--- config.mk ---
export PLATFORM = ihp-sg13g2
export DESIGN_NAME = dmem_arbiter
export DESIGN_NICKNAME = d
export VERILOG_FILES = /design/src/rtl/dmem_arbiter.sv
export SDC_FILE = /design/constraint.sdc
export NUM_CORES = 1
export LEC_CHECK = 0
export BUFFER_PORTS_ARGS = -buffer_cell sg13g2_buf_1
export CORE_ASPECT_RATIO = 0.6
export CORE_UTILIZATION = 31
export DETAILED_ROUTE_END_ITERATION = 7
export HOLD_SLACK_MARGIN = 0.08
export PLACE_DENSITY = 0.57
export SLEW_MARGIN = 20
export SYNTH_ARGS = -nofsm -noshare
export SYNTH_HDL_FRONTEND = slang
export SYNTH_SLANG_ARGS = --single-unit
--- constraint.sdc ---
create_clock -name clock -period 6.5 [get_ports clock]
set_input_delay 1.95 -clock clock [delete_from_list [all_inputs] [get_ports clock]]
set_output_delay 1.95 -clock clock [all_outputs]
set_load 0.01 [all_outputs]
--- src/rtl/dmem_arbiter.sv ---
// dmem_arbiter
// Shares the single-port data RAM between the CPU memory port and the
// decryption accelerator, and decodes the switch / LED memory-mapped I/O.
// The CPU normally wins the RAM. A starvation counter forces an accelerator
// grant after STARVE_LIMIT consecutive CPU wins against a pending request.
// Optional feature macro: DMEM_ARB_LED_READBACK_EN. When it is defined, a CPU
// read of IO_LED_ADDR returns {16'b0, led_out}. When it is undefined, that
// read is a null access and returns 0.
module dmem_arbiter #(
    parameter int          STARVE_LIMIT = 4,
    parameter logic [31:0] IO_SW_ADDR   = 32'd4096,
    parameter logic [31:0] IO_LED_ADDR  = 32'd4097
) (
    input  logic        clock,
    input  logic        reset,
    input  logic        cpu_en,
    input  logic        cpu_wren,
    input  logic [31:0] cpu_addr,
    input  logic [31:0] cpu_wdata,
    output logic [31:0] cpu_rdata,
    output logic        cpu_stall,
    input  logic        acc_req,
    input  logic        acc_wren,
    input  logic [11:0] acc_addr,
    input  logic [31:0] acc_wdata,
    output logic        acc_gnt,
    output logic        acc_rvalid,
    output logic [31:0] acc_rdata,
    output logic        ram_wEn,
    output logic [11:0] ram_addr,
    output logic [31:0] ram_dataIn,
    input  logic [31:0] ram_dataOut,
    input  logic [15:0] sw_in,
    output logic [15:0] led_out
);
    localparam logic [31:0]      RAM_WORDS = 32'd4096;
    localparam int               CNT_W     = $clog2(STARVE_LIMIT + 1);
    localparam logic [CNT_W-1:0] CNT_MAX   = CNT_W'(STARVE_LIMIT);

    logic             cpu_ram;
    logic             cpu_sw;
    logic             cpu_led;
    logic             cpu_led_rd;
    logic             cpu_rd_null;
    logic             force_gnt;
    logic [CNT_W-1:0] starve_cnt;

    // Read-source flags, one cycle behind the accepted request.
    logic             rd_acc_p1;
    logic             rd_cpu_ram_p1;
    logic             rd_sw_p1;
    logic             rd_led_p1;
    logic             rd_null_p1;

    // Switch synchronizer stages.
    logic [15:0]      sw_s1;
    logic [15:0]      sw_q;

    // The upper half of the LED write data has no destination.
    logic             unused_wdata_hi;
    assign unused_wdata_hi = ^cpu_wdata[31:16];

    // Address decode and priority arbitration between CPU and accelerator.
    always_comb begin
        cpu_ram = cpu_en && (cpu_addr < RAM_WORDS);
        cpu_sw  = cpu_en && !cpu_wren && (cpu_addr == IO_SW_ADDR);
        cpu_led = cpu_en &&  cpu_wren && (cpu_addr == IO_LED_ADDR);
`ifdef DMEM_ARB_LED_READBACK_EN
        cpu_led_rd = cpu_en && !cpu_wren && (cpu_addr == IO_LED_ADDR);
`else
        cpu_led_rd = 1'b0;
`endif
        // Any other CPU read falls through to the null source and returns 0.
        cpu_rd_null = cpu_en && !cpu_wren && !cpu_ram && !cpu_sw && !cpu_led_rd;
        force_gnt   = acc_req && (starve_cnt == CNT_MAX);
        acc_gnt     = acc_req && (!cpu_ram || force_gnt);
        cpu_stall   = cpu_ram && acc_gnt;
    end

    // RAM port mux: the granted accelerator first, then a CPU RAM access, else idle.
    always_comb begin
        ram_wEn    = 1'b0;
        ram_addr   = 12'h000;
        ram_dataIn = 32'h0000_0000;
        if (acc_gnt) begin
            ram_wEn    = acc_wren;
            ram_addr   = acc_addr;
            ram_dataIn = acc_wdata;
        end else if (cpu_ram) begin
            ram_wEn    = cpu_wren;
            ram_addr   = cpu_addr[11:0];
            ram_dataIn = cpu_wdata;
        end
    end

    // Count consecutive CPU wins against a waiting accelerator, saturating at the limit.
    always_ff @(posedge clock) begin
        if (reset || acc_gnt || !acc_req) begin
            starve_cnt <= '0;
        end else if (cpu_ram && (starve_cnt != CNT_MAX)) begin
            starve_cnt <= starve_cnt + CNT_W'(1);
        end
    end

    // Two-flop synchronizer for the asynchronous board switches.
    always_ff @(posedge clock) begin
        if (reset) begin
            sw_s1 <= 16'h0000;
            sw_q  <= 16'h0000;
        end else begin
            sw_s1 <= sw_in;
            sw_q  <= sw_s1;
        end
    end

    // LED register is loaded by a CPU write to the LED address.
    always_ff @(posedge clock) begin
        if (reset) begin
            led_out <= 16'h0000;
        end else if (cpu_led) begin
            led_out <= cpu_wdata[15:0];
        end
    end

    // Stage p1: record where each accepted read has to return from.
    always_ff @(posedge clock) begin
        if (reset) begin
            rd_acc_p1     <= 1'b0;
            rd_cpu_ram_p1 <= 1'b0;
            rd_sw_p1      <= 1'b0;
            rd_led_p1     <= 1'b0;
            rd_null_p1    <= 1'b0;
        end else begin
            rd_acc_p1     <= acc_gnt && !acc_wren;
            rd_cpu_ram_p1 <= cpu_ram && !cpu_wren && !acc_gnt;
            rd_sw_p1      <= cpu_sw;
            rd_led_p1     <= cpu_led_rd;
            rd_null_p1    <= cpu_rd_null;
        end
    end

    // Stage p2: register the returned read data; cpu_rdata holds when no CPU read is returning.
    always_ff @(posedge clock) begin
        if (reset) begin
            acc_rvalid <= 1'b0;
            acc_rdata  <= 32'h0000_0000;
            cpu_rdata  <= 32'h0000_0000;
        end else begin
            acc_rvalid <= rd_acc_p1;
            if (rd_acc_p1) begin
                acc_rdata <= ram_dataOut;
            end
            if (rd_cpu_ram_p1) begin
                cpu_rdata <= ram_dataOut;
            end else if (rd_sw_p1) begin
                cpu_rdata <= {16'h0000, sw_q};
            end else if (rd_led_p1) begin
                cpu_rdata <= {16'h0000, led_out};
            end else if (rd_null_p1) begin
                cpu_rdata <= 32'h0000_0000;
            end
        end
    end

endmodule

### Word level (Yosys, flattened, before mapping)

Index checks and enable logic that the tools add are counted.

* bits in registers: 120
* output and inout bits: 128
* logic and storage cells: 50

* add/sub/neg operators: 1
* magnitude comparators: 1
* equal/unequal tests: 4
* multiplexer cells: 9
* reduce and logical (&&, ||, !) cells: 24

Operators by type and width (number)
* 2-to-1 mux 32 bit: 5
* == test 32 x 13 -> 1 bit, second input constant: 2
* < comparator 32 x 13 -> 1 bit, second input constant: 1
* 2-to-1 mux 12 bit: 2
* logical AND 1 bit: 14
* zero test 1 bit: 6
* adder 3 x 1 -> 3 bit, second input constant: 1
* == test 3 bit, second input constant: 1
* logical OR 1 bit: 3
* != test 3 bit, second input constant: 1
* nonzero test 3 bit: 1
* 2-to-1 mux 1 bit: 2

### Logic depth before layout (Yosys ltp)

* depth after elaboration: 7
* gate-level depth with buffers: 8
* gate-level depth less buffers: 5

### Least setup slack after synthesis

No wires, ideal clock.

* path kind: input to output
* start point: input cpu_addr[20]
* end point: output ram_addr[10]
* arrival time: 2.841 ns
* path slack: 1.709 ns
* stages on the path: 8
* cells stage by stage: nor4_1 nand3_1 buf_2 nor4_1 nor2b_1 buf_4 buf_4 a21o_1

* word-level cells in the longest chain between the ends: 6
* elaborated cells on any way between the ends: 7
* those cells by class: order compare (1); mux (2); reduce/logical (4)

Ends and longest elaborated chain
* from (decl): RTL line 18 `input logic [31:0] cpu_addr,`
* < comparator 32 x 13 -> 1 bit: RTL line 65 `cpu_ram = cpu_en && (cpu_addr < RAM_WORDS);`
* logical AND 1 bit: RTL line 65
* zero test 1 bit: RTL line 76 `acc_gnt = acc_req && (!cpu_ram || force_gnt);`
* logical OR 1 bit: RTL line 76
* logical AND 1 bit: RTL line 76
* net acc_gnt: RTL line 26 `output logic acc_gnt,`
* 2-to-1 mux 12 bit: RTL line 85 `if (acc_gnt) begin`
* to (decl): RTL line 30 `output logic [11:0] ram_addr,`

The timed path passes the listed nets, and every way through them passes these cells.

### Final worst setup path

* start point: input cpu_addr[30]
* end point: output ram_dataIn[19]

* word-level cells in the longest chain between the ends: 6
* elaborated cells on any way between the ends: 7
* those cells by class: order compare (1); mux (2); reduce/logical (4)

Ends and longest elaborated chain
* < comparator 32 x 13 -> 1 bit *: RTL line 65
* logical AND 1 bit *: RTL line 65
* zero test 1 bit: RTL line 76
* logical OR 1 bit: RTL line 76
* logical AND 1 bit: RTL line 76
* 2-to-1 mux 32 bit *: RTL line 85
* to (decl): RTL line 31 `output logic [31:0] ram_dataIn,`

Every way passes the cells marked *; elsewhere a longest branch is shown, timed or not.

==> impl_metrics.yaml <==
run_status:
  status: "finished, violations left"
  violations: "max-fanout violations"
worst_hold_path:
  hold_path.class: "flip-flop to flip-flop"
  hold_start: "sw_s1[4]"
  holdPathStages: 1
cells_and_area:
  diodes: 0
  n_fill_cell: 2055
  nets: 1234
  drive_gt1_share_pct: 6.96
  area_growth_syn_to_layout_pct: 42.7
  regArea_mm2: 0.00588
  multi_input_area_mm2: 0.00427
global_routing:
  antenna_found_initial: 0
  grt_max_degree: 17
  grt_usage_pct: 7.28
  grt_pass1_wl_um: 41100
  grt.overflow.total: 0
  grt_pass1_vias: 5841
sta:
  tightest_slew_ps: 404
  rsz0062_at_grt: "false"
  clock_skew_ps: 5.84
  finalCritPeriodShare_pct: 85.0
  slew_viol_final: 0
  final_hold_viol_count: 0
  drv_fanout: 1
  clock.fmax_mhz: 181
  period_minus_slack_ps: 5520
  fin_setup_tns_ps: 0
  setup-violations-final: 0
  slew_headroom_pct: 83.9
  hold_slack_ps: 253
clock_network:
  hold_buffers: 0
  clk_pin_slew_ps: 20
  numCtsBuffers: 49
  htreeDepth: 5
  cts_tree: "built"
  ctsRootBufferMaster: "buf_8"
  insertion_delay_ps: 360
  postCtsSetupBuffers: 0
  cts_resized: 0
  clockBufferDepth: 3
  cts_sinks: 120
drt:
  vias: 5376
  drcViolationCount: 0
  vias_per_cell: 4.99
  routedWlPerCell_um: 25.9
  ant_nets: 0
  drt_iter0_drc: 226
  drt_pre_antenna_iters: 6
  drt_wl_total_um: 28000
worst_setup_path:
  cpPeakStageDelay_ps: 380
  crit_start: "cpu_addr[30]"
  end_kind: "output pin"
  worstPathRequired_ps: 4550
  r2r_cells: 6
  worstSetupPathType: "primary input to output pin"
  path_common_cell: "buf_1"
  crit_slowest_cell: "nand4_1"
  cp.arrival_ps: 3570
  crit_path_max_fanout: 8
  cp_cell_sequence: "buf_1 > nor4_2 > nand4_1 > nor4_1 > nor2b_1 > buf_1 > buf_1 > a21o_1 > buf_1"
  start_kind: "primary input"
  reg2reg_from: "rd_acc_p1"
logic_synthesis:
  netlist_instances: 594
  synth_cell_types: 27
  syn_area_mm2: 0.0107
  ys_seq_area_share_pct: 55.2
  netlist.area_leader.share_pct: 55.2
  ys_warn_count: 1
  synth_flop_cell: "dfrbpq_1"
  synth_common_cells: "dfrbpq_1, nor2b_1, nand2b_1"
  synth_area_leaders: "dfrbpq_1, nor2b_1, and3_1, a21o_1, nand2b_1"
  syn-mean-instance-area_um2: 17.9
  synth_area_leader_cell: "dfrbpq_1"
  synth.most_common_cell: "dfrbpq_1"
  synth_seq_cells: 120
floorplanning:
  placementRows: 37
  ios: 290
  die_area_mm2: 0.0490
  well_tap_count: 0
  die_h_um: 179
  die_w_um: 274
  core_mm2: 0.0334
  initial_core_util_pct: 31.9
place:
  dp_hpwl_um: 23200
  io_buffers: 289
  gp_congestion: 0.579
power_and_ir_drop:
  leakage_uw: 1.21
  ir_worst_vdd_mv: 2.22
  power.density_mw_per_mm2: 140
flow_run:
  drv_cap: 0
area by class of cell:
class	instances	area share [%]
flip-flops and latches	120	38.7
inverters	3	0.107
repair buffers	361	17.2
tie cells	120	5.73
multi-input cells	417	28.1
clock buffers	49	9.89
clock inverters	8	0.286
per-layer routing:
metal	global-route usage [%]	vias to the layer above	wire length, um
Metal5	0	-	0
Metal4	0	0	237
Metal3	12.1	41	12300
Metal2	17.6	2363	15500
Metal1	-	2972	-
final timing paths:
check	slack (ps)	endpoint
max	980	ram_dataIn[19]
min	250	sw_q[4]
max reg2reg	5270	acc_rdata[3]
min reg2reg	250	sw_q[4]
stage by stage:
step                instances  util, %  power (uW)  cell area, um2  worst slack (ps)
floorplan                 713        -        1070           11500              1710
global placement         1021     40.9        1120           13700               985
detailed placement       1021     40.9        1120           13700               920
CTS                      1078     45.5        2150           15200               924
global route             1078     45.5        2210           15200               758
finish                   1078     45.5        2130           15200               975
state kept, by name, indices dropped and copies added (netlist names):
name,count
starve_cnt,3
cpu_rdata,32
rd_sw_p1,1
sw_q,16
rd_acc_p1,1
sw_s1,16
rd_cpu_ram_p1,1
led_out,16
acc_rvalid,1
acc_rdata,32
rd_null_p1,1
kinds of logic (layout without fill, tap and decap cells):
family	after synthesis	after routing	share of synthesized area, %
flops	120	120	55.2
xor+xnor	1	1	0.136
simple gates	288	288	25.8
other cells	1	120	0.0681
buf+inv	56	421	4.68
mux	1	1	0.170
compound gates	127	127	14.0
cell usage in the layout (no fill, tap or decap), types with 16 or more instances in the layout:
cell | Yosys | layout
nand2b_1 | 50 | 50
nand2_1 | 42 | 42
tiehi | 1 | 120
nor2b_1 | 83 | 83
buf_1 | 38 | 360
a21oi_1 | 38 | 38
nor2_1 | 22 | 22
dfrbpq_1 | 120 | 120
a21o_1 | 45 | 45
and3_1 | 46 | 46
a221oi_1 | 16 | 16
a22oi_1 | 16 | 16
nor3_1 | 21 | 21
buf_8 | 3 | 33
buf_16 | 0 | 16
critical path, delay by kind of cell:
family / cells / cell delay, ps
AOI/OAI and AO/OA: 1 / 150
buffers and inverters: 4 / 510
and+or+nand+nor: 4 / 960
power breakdown:
group	internal, uW	switching [uW]
clock	731	290
combinational	39.1	50.0
sequential	1020	3.44
total	1790	343
Note: power is estimated with default switching activity, not from simulation.
